$ cat config.mk
export PLATFORM = asap7
export DESIGN_NAME = pipeline_hazard_controller_flat
export DESIGN_NICKNAME = d
export VERILOG_FILES = /design/src/rtl/pipeline_hazard_controller_if.sv /design/src/rtl/pipeline_hazard_controller.sv /design/src/flat_wrapper.sv
export SDC_FILE = /design/constraint.sdc
export NUM_CORES = 1
export LEC_CHECK = 0
export ABC_AREA = 1
export BUFFER_PORTS_ARGS = -buffer_cell BUFx4_ASAP7_75t_R
export CAP_MARGIN = 10
export CORE_ASPECT_RATIO = 0.9
export CORE_MARGIN = 1
export CORE_UTILIZATION = 62
export CORNER = TC
export DETAILED_ROUTE_END_ITERATION = 12
export PLACE_DENSITY_LB_ADDON = 0.2
export SLEW_MARGIN = 20
export SYNTH_ARGS = -nofsm -noshare
export SYNTH_HDL_FRONTEND = slang
export SYNTH_SLANG_ARGS = --single-unit
export TNS_END_PERCENT = 20
$ cat constraint.sdc
# times in ps, capacitances in fF
create_clock -name clock -period 590 [get_ports clock]
set_input_delay 118 -clock clock [delete_from_list [all_inputs] [get_ports clock]]
set_output_delay 118 -clock clock [all_outputs]
set_load 2 [all_outputs]
$ cat src/rtl/pipeline_hazard_controller_if.sv
// Decode/execute hazard-control bundle shared between the pipeline datapath
// and the hazard controller.
interface pipeline_hazard_controller_if;
  logic        valid_Decode;
  logic [4:0]  rs1_Decode;
  logic        rs1_used_Decode;
  logic [4:0]  rs2_Decode;
  logic        rs2_used_Decode;
  logic [4:0]  writeback_Reg_Decode;
  logic        reg_wEn_Decode;
  logic        next_PC_select_Execute;
  logic        PC_hold;
  logic        STALL_FD;
  logic        DUMP_FD;
  logic        DUMP_DE;
  logic        flush_active;
  logic [15:0] stall_count;
  logic [15:0] flush_count;

  modport master (
    output valid_Decode, rs1_Decode, rs1_used_Decode, rs2_Decode, rs2_used_Decode,
           writeback_Reg_Decode, reg_wEn_Decode, next_PC_select_Execute,
    input  PC_hold, STALL_FD, DUMP_FD, DUMP_DE, flush_active, stall_count, flush_count
  );

  modport slave (
    input  valid_Decode, rs1_Decode, rs1_used_Decode, rs2_Decode, rs2_used_Decode,
           writeback_Reg_Decode, reg_wEn_Decode, next_PC_select_Execute,
    output PC_hold, STALL_FD, DUMP_FD, DUMP_DE, flush_active, stall_count, flush_count
  );
endinterface

$ cat src/rtl/pipeline_hazard_controller.sv
// Stall/flush sequencer for the 5-stage pipeline: RAW scoreboard without
// forwarding, redirect flush FSM and saturating stall/flush counters.
module pipeline_hazard_controller #(
  parameter int WB_LATENCY   = 3,
  parameter int FLUSH_CYCLES = 1
) (
  input logic                          clock,
  input logic                          reset,
  pipeline_hazard_controller_if.slave  hz
);

  typedef enum logic {RUN, FLUSH} state_t;

  state_t                       state;
  logic [2:0]                   fcnt;
  logic [WB_LATENCY-1:0]        sb_valid;
  logic [WB_LATENCY-1:0][4:0]   sb_rd;
  logic [15:0]                  stall_count_q;
  logic [15:0]                  flush_count_q;
  logic                         rs1_match;
  logic                         rs2_match;
  logic                         hazard;
  logic                         redirect;
  logic                         flush_now;
  logic                         issue;

  // The oldest entry is still compared: its regfile write only lands at the edge.
  always_comb begin
    rs1_match = 1'b0;
    rs2_match = 1'b0;
    for (int i = 0; i < WB_LATENCY; i++) begin
      if (sb_valid[i] && (sb_rd[i] == hz.rs1_Decode)) rs1_match = 1'b1;
      if (sb_valid[i] && (sb_rd[i] == hz.rs2_Decode)) rs2_match = 1'b1;
    end
  end

  assign hazard = hz.valid_Decode &
                  ((hz.rs1_used_Decode & (hz.rs1_Decode != 5'd0) & rs1_match) |
                   (hz.rs2_used_Decode & (hz.rs2_Decode != 5'd0) & rs2_match));
  assign redirect  = (state == RUN) & hz.next_PC_select_Execute;
  assign flush_now = (state == FLUSH) | redirect;
  assign issue     = hz.valid_Decode & hz.reg_wEn_Decode &
                     (hz.writeback_Reg_Decode != 5'd0) & ~hazard & ~flush_now;

  always_comb begin
    hz.PC_hold  = 1'b0;
    hz.STALL_FD = 1'b0;
    hz.DUMP_FD  = 1'b0;
    hz.DUMP_DE  = 1'b0;
    if (reset || flush_now) begin
      hz.DUMP_FD = 1'b1;
      hz.DUMP_DE = 1'b1;
    end else if (hazard) begin
      hz.PC_hold  = 1'b1;
      hz.STALL_FD = 1'b1;
      hz.DUMP_DE  = 1'b1;
    end
  end

  assign hz.flush_active = (state == FLUSH);
  assign hz.stall_count  = stall_count_q;
  assign hz.flush_count  = flush_count_q;

  // During FLUSH execute holds a bubble, so a repeated redirect is ignored.
  always_ff @(posedge clock) begin
    if (reset) begin
      state         <= RUN;
      fcnt          <= 3'd0;
      sb_valid      <= '0;
      sb_rd         <= '0;
      stall_count_q <= 16'd0;
      flush_count_q <= 16'd0;
    end else begin
      for (int i = 1; i < WB_LATENCY; i++) begin
        sb_valid[i] <= sb_valid[i-1];
        sb_rd[i]    <= sb_rd[i-1];
      end
      sb_valid[0] <= issue;
      sb_rd[0]    <= issue ? hz.writeback_Reg_Decode : 5'd0;

      case (state)
        RUN: begin
          if (redirect && (FLUSH_CYCLES > 1)) begin
            state <= FLUSH;
            fcnt  <= 3'(FLUSH_CYCLES - 1);
          end
        end
        FLUSH: begin
          fcnt <= fcnt - 3'd1;
          if (fcnt == 3'd1) state <= RUN;
        end
        default: state <= RUN;
      endcase

      if (hazard && !flush_now && (stall_count_q != 16'hFFFF))
        stall_count_q <= stall_count_q + 16'd1;
      if (redirect && (flush_count_q != 16'hFFFF))
        flush_count_q <= flush_count_q + 16'd1;
    end
  end

endmodule

$ cat src/flat_wrapper.sv
// flat-port wrapper written by rule: the top's interface ports become plain ports
module pipeline_hazard_controller_flat 
#(
  parameter int WB_LATENCY   = 3,
  parameter int FLUSH_CYCLES = 1
)
  (clock, reset, hz_valid_Decode, hz_rs1_Decode, hz_rs1_used_Decode, hz_rs2_Decode, hz_rs2_used_Decode, hz_writeback_Reg_Decode, hz_reg_wEn_Decode, hz_next_PC_select_Execute, hz_PC_hold, hz_STALL_FD, hz_DUMP_FD, hz_DUMP_DE, hz_flush_active, hz_stall_count, hz_flush_count);
  pipeline_hazard_controller_if hz_i ();
  input logic clock;
  input logic reset;
  input wire logic [$bits(hz_i.valid_Decode)-1:0] hz_valid_Decode;
  input wire logic [$bits(hz_i.rs1_Decode)-1:0] hz_rs1_Decode;
  input wire logic [$bits(hz_i.rs1_used_Decode)-1:0] hz_rs1_used_Decode;
  input wire logic [$bits(hz_i.rs2_Decode)-1:0] hz_rs2_Decode;
  input wire logic [$bits(hz_i.rs2_used_Decode)-1:0] hz_rs2_used_Decode;
  input wire logic [$bits(hz_i.writeback_Reg_Decode)-1:0] hz_writeback_Reg_Decode;
  input wire logic [$bits(hz_i.reg_wEn_Decode)-1:0] hz_reg_wEn_Decode;
  input wire logic [$bits(hz_i.next_PC_select_Execute)-1:0] hz_next_PC_select_Execute;
  output wire logic [$bits(hz_i.PC_hold)-1:0] hz_PC_hold;
  output wire logic [$bits(hz_i.STALL_FD)-1:0] hz_STALL_FD;
  output wire logic [$bits(hz_i.DUMP_FD)-1:0] hz_DUMP_FD;
  output wire logic [$bits(hz_i.DUMP_DE)-1:0] hz_DUMP_DE;
  output wire logic [$bits(hz_i.flush_active)-1:0] hz_flush_active;
  output wire logic [$bits(hz_i.stall_count)-1:0] hz_stall_count;
  output wire logic [$bits(hz_i.flush_count)-1:0] hz_flush_count;
  assign hz_i.valid_Decode = hz_valid_Decode;
  assign hz_i.rs1_Decode = hz_rs1_Decode;
  assign hz_i.rs1_used_Decode = hz_rs1_used_Decode;
  assign hz_i.rs2_Decode = hz_rs2_Decode;
  assign hz_i.rs2_used_Decode = hz_rs2_used_Decode;
  assign hz_i.writeback_Reg_Decode = hz_writeback_Reg_Decode;
  assign hz_i.reg_wEn_Decode = hz_reg_wEn_Decode;
  assign hz_i.next_PC_select_Execute = hz_next_PC_select_Execute;
  assign hz_PC_hold = hz_i.PC_hold;
  assign hz_STALL_FD = hz_i.STALL_FD;
  assign hz_DUMP_FD = hz_i.DUMP_FD;
  assign hz_DUMP_DE = hz_i.DUMP_DE;
  assign hz_flush_active = hz_i.flush_active;
  assign hz_stall_count = hz_i.stall_count;
  assign hz_flush_count = hz_i.flush_count;
  pipeline_hazard_controller #(.WB_LATENCY(WB_LATENCY), .FLUSH_CYCLES(FLUSH_CYCLES)) u_core (.clock(clock), .reset(reset), .hz(hz_i));
endmodule
==> results of run 1 <==
-- flip-flops by register name, summed over array words and instances, names as in the netlist --
signal,cells
u_core.hz.flush_active,1
u_core.hz.stall_count,16
u_core.sb_rd,15
u_core.hz.flush_count,16
u_core.fcnt,3
u_core.sb_valid,3
-- stage by stage --
stage | worst slack (ps) | instance area (sq um) | instances
final | 88.85 | 56.45 | 484
after global routing | 77.61 | 56.45 | 484
after CTS | 91.31 | 56.45 | 484
after detailed placement | 91.40 | 54.89 | 476
after global placement | 94.96 | 54.89 | 476
after floorplan | 163.9 | 48.01 | 366
-- final timing paths --
path / start / to / slack, ps / cells after the start
setup / recovery: hz_rs2_Decode[4] / hz_STALL_FD / 89 / 11
hold / removal: u_core.hz.flush_count[15] / u_core.hz.flush_count[15] / 54 / 1
setup reg to reg: u_core.hz.stall_count[0] / u_core.hz.stall_count[6] / 206 / 9
hold reg to reg: u_core.hz.flush_count[15] / u_core.hz.flush_count[15] / 54 / 1
-- cells in the mapped netlist, drive strengths merged --
master	n	share of area (%)
INV	58	5.5
OA211	2	0.49
NOR2	41	7.6
NOR3	9	3.8
OR5	1	0.24
DFFHQN	54	33
OR4	2	0.46
AND2	9	1.6
NAND3	8	2.7
OR3	5	0.91
XOR2	33	11
OR2	1	0.18
AND4	1	0.21
AND3	18	3.5
XNOR2	10	3.3
OAI21	23	5.6
AO21	3	0.55
OA21	4	0.85
AOI21	25	6.1
BUF	9	1.8
NAND2	50	11
-- cell families after synthesis --
family	Yosys count
buf+inv	67
xor+xnor	43
simple gates	145
flops	54
compound gates	57
-- worst reg2reg max path, delay by kind of cell (launching register included) --
kind | cells | stage delay [ps]
AND/OR/NAND/NOR | 8 | 274
AO/OA/AOI/OAI | 1 | 16
flip-flops | 1 | 80
-- final cells by class --
| class | instances | area [sq um] | share of cell area, % |
|---|---|---|---|
| multi-input cells | 245 | 28.74 | 50.90 |
| flip-flops and latches | 54 | 15.75 | 27.89 |
| repair buffers | 59 | 6.007 | 10.64 |
| inverters | 58 | 2.654 | 4.700 |
| well taps | 60 | 1.750 | 3.099 |
| clock buffers | 7 | 1.239 | 2.195 |
| clock inverters | 1 | 0.3208 | 0.5682 |
-- metal layers --
| layer | track usage [%] | vias to the layer above | wire, microns |
|---|---|---|---|
| M6 | 0 | 0 | 0 |
| M2 | 18.42 | 1595 | 290 |
| M5 | 2.586 | 0 | 30 |
| M7 | 0 | - | 0 |
| M1 | - | 1249 | - |
| M3 | 17.49 | 126 | 391 |
| M4 | 2.947 | 34 | 63 |
-- report_power, final --
group / internal, mW / switching [mW]
Sequential: 0.108 / 0.000887
Clock: 0.0437 / 0.0379
Combinational: 0.0110 / 0.0110
Total: 0.163 / 0.0498
==> flow_metrics.env, run 1 <==
export IMPL_cts_htree_levels=2
export IMPL_num_rows=30
export IMPL_ir_drop_uv=2245
export IMPL_start_util_pct=64.19
export IMPL_numPortBuffers=58
export IMPL_startpoint_type="input pin"
export IMPL_ioPinCount=59
export IMPL_via_per_inst=6.207
export IMPL_final_common_cell="BUFx4"
export IMPL_p_per_area_nw_per_um2=3768
export IMPL_synth_cell_type_count=30
export IMPL_clockRootBuffer="BUFx2"
export IMPL_die_h_microns=10.35
export IMPL_remaining_drc_errors=0
export IMPL_cp_required_ps=472
export IMPL_hpwl_microns=631.1
export IMPL_synth_simple_area_share_pct=31.95
export IMPL_period_share_pct=84.94
export IMPL_synth_comb_area_leader="simple AND/OR/NAND/NOR gates"
export IMPL_post_route_min_period_ps=501.2
export IMPL_cts_made_buffers=5
export IMPL_fin_setup_tns_ps=0
export IMPL_worstPathMaxFanout=16
export IMPL_core_sq_um=74.80
export IMPL_synth_compound_area_share_pct=13.54
export IMPL_vias=3004
export IMPL_cts_setup_buffers=0
export IMPL_hp_class="register to register"
export IMPL_cellLeakagePower_nw=51.89
export IMPL_outcome="finished, final reports clean"
export IMPL_cts_hold_buf=0
export IMPL_routedWlPerCell_microns=1.601
export IMPL_cts_path_max_buffers=2
export IMPL_cpMostUsedCell="NAND2x1"
export IMPL_syn_area_sq_um=48.01
export IMPL_finalMaxSlewViolations=0
export IMPL_overflow=0
export IMPL_fp_dieArea_sq_um=116.7
export IMPL_whs_ps=54.00
export IMPL_synth_seq_cells=54
export IMPL_path_buf_inv=2
export IMPL_clock_skew_ps=7.245
export IMPL_maxCapViolations=0
export IMPL_hold_violations=0
export IMPL_gp_congestion=0.5326
export IMPL_fillers=381
export IMPL_fmax_mhz=1995
export IMPL_postSynthCellCount=366
export IMPL_grt_max_degree=38
export IMPL_clk_latency_ps=62
export IMPL_slowest_stage="NAND2x2"
export IMPL_synth_fp_nets=388
export IMPL_die_w_microns=11.28
export IMPL_p_total_mw=0.2127
export IMPL_tritoncts="done"
export IMPL_final_util_pct=75.48
export IMPL_layout_common_cells="58 x BUFx4, 54 x DFFHQNx1, 51 x INVx1, 40 x NOR2x1, 37 x NAND2x1"
export IMPL_wl_microns=775
export IMPL_drt_iter0_markers=59
export IMPL_grt_pass1_wl_microns=1309
export IMPL_worstPathCellList="BUFx4 -> XOR2x2 -> NAND2x1 -> NOR2x1 -> NAND2x1 -> NAND2x1 -> OAI21x1 -> AOI21x1 -> NAND2x2 -> NOR2x1 -> BUFx4"
export IMPL_grt_use_total_pct=8.532
export IMPL_dr_pass1_iters=3
export IMPL_setup_viol=0
export IMPL_grt_setup_unrepaired="false"
export IMPL_cp_arrival_ps=383
export IMPL_n_antenna_cell=0
export IMPL_yosys_warnings=1
export IMPL_clk_pin_slew_ps=52
export IMPL_ant_nets=0
export IMPL_cpPeakStageDelay_ps=46
export IMPL_tightest_slew_ps=134.1
export IMPL_ys_seq_area_share_pct=32.80
export IMPL_area_delta_synth_final_pct=17.58
export IMPL_grt_pass1_vias=2962
export IMPL_synthXorXnorAreaFrac_pct=14.36
export IMPL_cp_top_family="simple AND/OR/NAND/NOR gates"
export IMPL_final_net_count=445
export IMPL_crit_type="input pin to output port"
export IMPL_drive_gt1_share_pct=35.85
export IMPL_cp_end_kind="output port"
export IMPL_syn_area_per_cell_sq_um=0.1312
export IMPL_synth_adder_area_share_pct=0
export IMPL_clock_sinks=54
export IMPL_slew_headroom_pct=58.10
export IMPL_cts_resized=0
(Power assumes the default switching activity.)
==> run 2: changes to the inputs <==
- CORE_UTILIZATION: 62 -> 52
- clock period: 590 -> 440 ps (I/O delays scaled with it)
==> run 2 against run 1 <==
  * Combinational power grew 35%
  * Critical path depth decreased by 1
  * Die area increased by 16%
  * Clock-buffer cell count unchanged
  * Design area increased by 0.10%
  * Clock power increased by 8.5%
  * Utilization down 13 points
  * Worst hold slack lost 6.8 ps
  * Sequential power is 34% higher
  * Non-clock buffer count grew 4
  * Worst setup slack got worse by 59 ps
  * Highest routed layer unchanged
==> flow_metrics.env, run 2 (synthesis results as in run 1) <==
export IMPL_cts_htree_levels=2
export IMPL_ir_drop_uv=1781
export IMPL_dp_cells=486
export IMPL_numPortBuffers=58
export IMPL_p_total_mw=0.2644
export IMPL_num_rows=33
export IMPL_routedWlPerCell_microns=1.540
export IMPL_period_share_pct=93.28
export IMPL_cts_path_max_buffers=2
export IMPL_maxCapViolations=0
export IMPL_area_delta_synth_final_pct=17.70
export IMPL_cpPeakStageDelay_ps=74
export IMPL_crit_type="register to output port"
export IMPL_dr_pass1_iters=2
export IMPL_cts_hold_buf=0
export IMPL_gp_congestion=0.5189
export IMPL_grt_use_total_pct=7.279
export IMPL_hp_class="input pin to register"
export IMPL_clock_skew_ps=6.797
export IMPL_cts_made_buffers=5
export IMPL_ioPinCount=59
export IMPL_grt_pass1_vias=3062
export IMPL_core_sq_um=89.97
export IMPL_final_net_count=449
export IMPL_fp_dieArea_sq_um=134.8
export IMPL_outcome="finished, final reports clean"
export IMPL_drive_gt1_share_pct=36.45
export IMPL_fmax_mhz=2437
export IMPL_worstPathMaxFanout=3
export IMPL_ant_nets=0
export IMPL_final_util_pct=62.81
export IMPL_startpoint_type="register"
export IMPL_wl_microns=761
export IMPL_hpwl_microns=628.8
export IMPL_start_util_pct=53.36
export IMPL_fin_setup_tns_ps=0
export IMPL_drt_iter0_markers=57
export IMPL_fin_cells=494
export IMPL_grt_setup_unrepaired="false"
export IMPL_clockRootBuffer="BUFx2"
export IMPL_overflow=0
export IMPL_cellLeakagePower_nw=52.23
export IMPL_die_w_microns=12.13
export IMPL_cpMostUsedCell="NOR2x1"
export IMPL_vias=2937
export IMPL_cts_resized=0
export IMPL_cp_top_family="flip-flops"
export IMPL_remaining_drc_errors=0
export IMPL_tightest_slew_ps=141.0
export IMPL_tritoncts="done"
export IMPL_via_per_inst=5.945
export IMPL_hold_violations=0
export IMPL_clk_latency_ps=61
export IMPL_slew_headroom_pct=55.93
export IMPL_grt_max_degree=36
export IMPL_slowest_stage="DFFHQNx1"
export IMPL_worstPathCellList="XOR2x2 -> NAND3x1 -> NOR2x1 -> INVx1 -> NAND2x1 -> OAI21x1 -> AOI21x1 -> NAND2x2 -> NOR2x1 -> BUFx4"
export IMPL_final_common_cell="BUFx4"
export IMPL_path_buf_inv=2
export IMPL_die_h_microns=11.12
export IMPL_cp_end_kind="output port"
export IMPL_n_antenna_cell=0
export IMPL_post_route_min_period_ps=410.4
export IMPL_cp_arrival_ps=322
export IMPL_cp_required_ps=352
export IMPL_clk_pin_slew_ps=50
export IMPL_clock_sinks=54
export IMPL_p_per_area_nw_per_um2=4678
export IMPL_cts_setup_buffers=0
export IMPL_layout_common_cells="58 x BUFx4, 54 x DFFHQNx1, 51 x INVx1, 40 x NOR2x1, 37 x NAND2x1"
export IMPL_setup_viol=0
export IMPL_finalMaxSlewViolations=0
export IMPL_grt_pass1_wl_microns=1304
[run 2: report_power, final]
part / internal (mW) / switching [mW]
logic: 0.0149 / 0.0146
registers: 0.145 / 0.00114
clock network: 0.0400 / 0.0485
[run 2: per-layer routing]
metal	up-vias	track usage [%]	wire length (microns)
M2	1547	15.81	305
M3	97	15.01	372
M1	1257	-	-
M5	0	2.163	32
M4	36	2.377	50
M7	-	0	0
M6	0	0	0
[run 2: final timing paths]
kind	end	slack, ps	depth (start not counted)	startpoint
max	hz_STALL_FD	30	10	u_core.sb_rd[9]
min	u_core.sb_rd[3]	47	2	hz_writeback_Reg_Decode[3]
max reg2reg	u_core.hz.stall_count[12]	120	10	u_core.hz.stall_count[0]
min reg2reg	u_core.hz.flush_count[15]	54	1	u_core.hz.flush_count[15]
[run 2: stage by stage]
step	worst slack, ps	hold slack [ps]	cell area, sq um
6_report	29.59	47.23	56.51
5_1_grt	12.55	43.58	56.51
4_1_cts	26.52	45.57	56.51
3_5_place_dp	53.74	53.43	55.48
3_3_place_gp	55.24	53.26	55.48
2_1_floorplan	73.85	51.93	48.01
[run 2: cell type report]
type	instances	area (sq um)
fill	467	33.46
multi-input combinational	245	28.74
sequential	54	15.75
timing repair buffer	63	6.415
inverter	58	2.654
tap	66	1.925
clock buffer	7	0.9185
clock inverter	1	0.1166
==> run 3: changes to the inputs <==
- CELL_PAD_IN_SITES_DETAIL_PLACEMENT: unset -> 1
- CELL_PAD_IN_SITES_GLOBAL_PLACEMENT: unset -> 2
- CORE_UTILIZATION: 52 -> 34
- HOLD_SLACK_MARGIN: unset -> 3.0
==> run 3 against run 2 <==
  * Clock skew fell by 1.8 ps
  * Clock-buffer cell count fell by 2
  * Wire length rose by 18%
  * Utilization fell by 22 points
  * Sequential share of layout area fell by 0.24 points
  * Largest cell class unchanged
  * Highest routed layer unchanged
==> flow_metrics.env, run 3 (synthesis results as in run 1) <==
export IMPL_outcome="finished, final reports clean"
export IMPL_drive_gt1_share_pct=36.45
export IMPL_p_per_area_nw_per_um2=4506
export IMPL_wl_microns=895
export IMPL_numPortBuffers=58
export IMPL_ioPinCount=59
export IMPL_cpPeakStageDelay_ps=71
export IMPL_clock_power_share_pct=31.3
export IMPL_core_sq_um=138.1
export IMPL_area_delta_synth_final_pct=18.74
export IMPL_maxCapViolations=0
export IMPL_cts_setup_buffers=0
export IMPL_fillers=878
export IMPL_die_h_microns=13.27
export IMPL_drt_iter0_markers=30
export IMPL_cts_htree_levels=2
export IMPL_clockRootBuffer="BUFx4"
export IMPL_cellLeakagePower_nw=51.93
export IMPL_cp_required_ps=352
export IMPL_start_util_pct=34.77
export IMPL_finalMaxSlewViolations=0
export IMPL_period_share_pct=93.56
export IMPL_hp_class="input pin to register"
export IMPL_die_w_microns=14.53
export IMPL_final_util_pct=41.28
export IMPL_dr_pass1_iters=2
export IMPL_grt_setup_unrepaired="false"
export IMPL_ant_nets=0
export IMPL_num_rows=41
export IMPL_setup_viol=0
export IMPL_post_route_min_period_ps=411.7
export IMPL_grt_use_total_pct=5.968
export IMPL_grt_max_degree=36
export IMPL_p_seq_share_pct=57.1
export IMPL_clock_sinks=54
export IMPL_cpMostUsedCell="NOR2x1"
export IMPL_clk_pin_slew_ps=33
export IMPL_internal_power_mw=0.1862
export IMPL_fp_dieArea_sq_um=192.8
export IMPL_overflow=0
export IMPL_startpoint_type="register"
export IMPL_final_net_count=449
export IMPL_n_antenna_cell=0
export IMPL_layout_common_cells="63 x BUFx4, 54 x DFFHQNx1, 51 x INVx1, 40 x NOR2x1, 37 x NAND2x1"
export IMPL_clock_skew_ps=5.013
export IMPL_fmax_mhz=2429
export IMPL_cp_arrival_ps=324
export IMPL_comb_power_share_pct=11.7
export IMPL_worstPathCellList="XOR2x2 -> NAND3x1 -> NOR2x1 -> INVx1 -> NAND2x1 -> OAI21x1 -> AOI21x1 -> NAND2x2 -> NOR2x1 -> BUFx4"
export IMPL_fin_area_sq_um=57.01
export IMPL_cts_path_max_buffers=2
export IMPL_dpl_cell_area_sq_um=55.94
export IMPL_swShare_pct=27.50
export IMPL_path_buf_inv=2
export IMPL_vias=3005
export IMPL_cp_top_family="simple AND/OR/NAND/NOR gates"
export IMPL_hold_violations=0
export IMPL_final_common_cell="BUFx4"
export IMPL_slowest_stage="DFFHQNx1"
export IMPL_clk_latency_ps=62
export IMPL_cp_end_kind="output port"
export IMPL_tightest_slew_ps=147.7
export IMPL_fin_setup_tns_ps=0
export IMPL_via_per_inst=5.892
export IMPL_hpwl_microns=720.6
export IMPL_gp_congestion=0.5282
export IMPL_routedWlPerCell_microns=1.755
export IMPL_cts_resized=0
export IMPL_worstPathMaxFanout=3
export IMPL_ir_drop_uv=1644
export IMPL_grt_pass1_wl_microns=1455
export IMPL_slew_headroom_pct=53.84
export IMPL_cts_made_buffers=5
export IMPL_p_total_mw=0.2568
export IMPL_remaining_drc_errors=0
export IMPL_tritoncts="done"
export IMPL_grt_pass1_vias=3041
export IMPL_cts_hold_buf=0
export IMPL_p_sw_mw=0.07064
export IMPL_crit_type="register to output port"
-- run 3: power groups by stage --
stage               Combinational (mW)  Clock [mW]  Sequential [mW]
finish                          0.0300      0.0803            0.147
floorplan                       0.0196           0            0.153
global placement                0.0303           0            0.153
detailed placement              0.0303           0            0.153
global route                    0.0314      0.0881            0.147
CTS                             0.0304      0.0833            0.147
-- run 3: routing by layer --
layer	global-route usage (%)	wire length, microns	up-vias	share of wire (%)
M1	-	-	1257	-
M2	14.09	419	1628	47
M3	11.04	400	85	45
M4	2.214	47	35	5.3
M5	1.940	27	0	3.0
M6	0	0	0	0
M7	0	0	-	0
-- run 3: cell type report --
type | count | area, sq um | share of cell area [%]
clock inverter | 3 | 0.5540 | 0.9719
multi-input combinational | 245 | 28.74 | 50.41
timing repair buffer | 63 | 6.415 | 11.25
sequential | 54 | 15.75 | 27.62
tap | 82 | 2.391 | 4.194
inverter | 58 | 2.654 | 4.655
clock buffer | 5 | 0.5103 | 0.8951
-- run 3: final timing paths --
check | startpoint | end | slack, ps | cells past startpoint
worst min register to register | u_core.hz.flush_count[15] | u_core.hz.flush_count[15] | 53 | 1
worst max register to register | u_core.hz.stall_count[0] | u_core.hz.stall_count[4] | 105 | 10
worst min-delay path | hz_writeback_Reg_Decode[3] | u_core.sb_rd[3] | 49 | 2
worst max-delay path | u_core.sb_rd[7] | hz_STALL_FD | 28 | 10
-- run 3: worst reg2reg max path: cells and delay by family (launching register included) --
kind            cells  stage delay (ps)
buf+inv             1               39
compound gates      1               12
flops               1               77
simple gates        8              193
-- run 3: stage by stage --
stage,cells,setup slack (ps),hold WS (ps)
3_3_place_gp,502,53.10,53.52
5_1_grt,510,9.531,42.89
4_1_cts,510,24.24,46.96
6_report,510,28.33,49.14
3_5_place_dp,502,50.91,53.70
2_1_floorplan,366,73.85,51.93
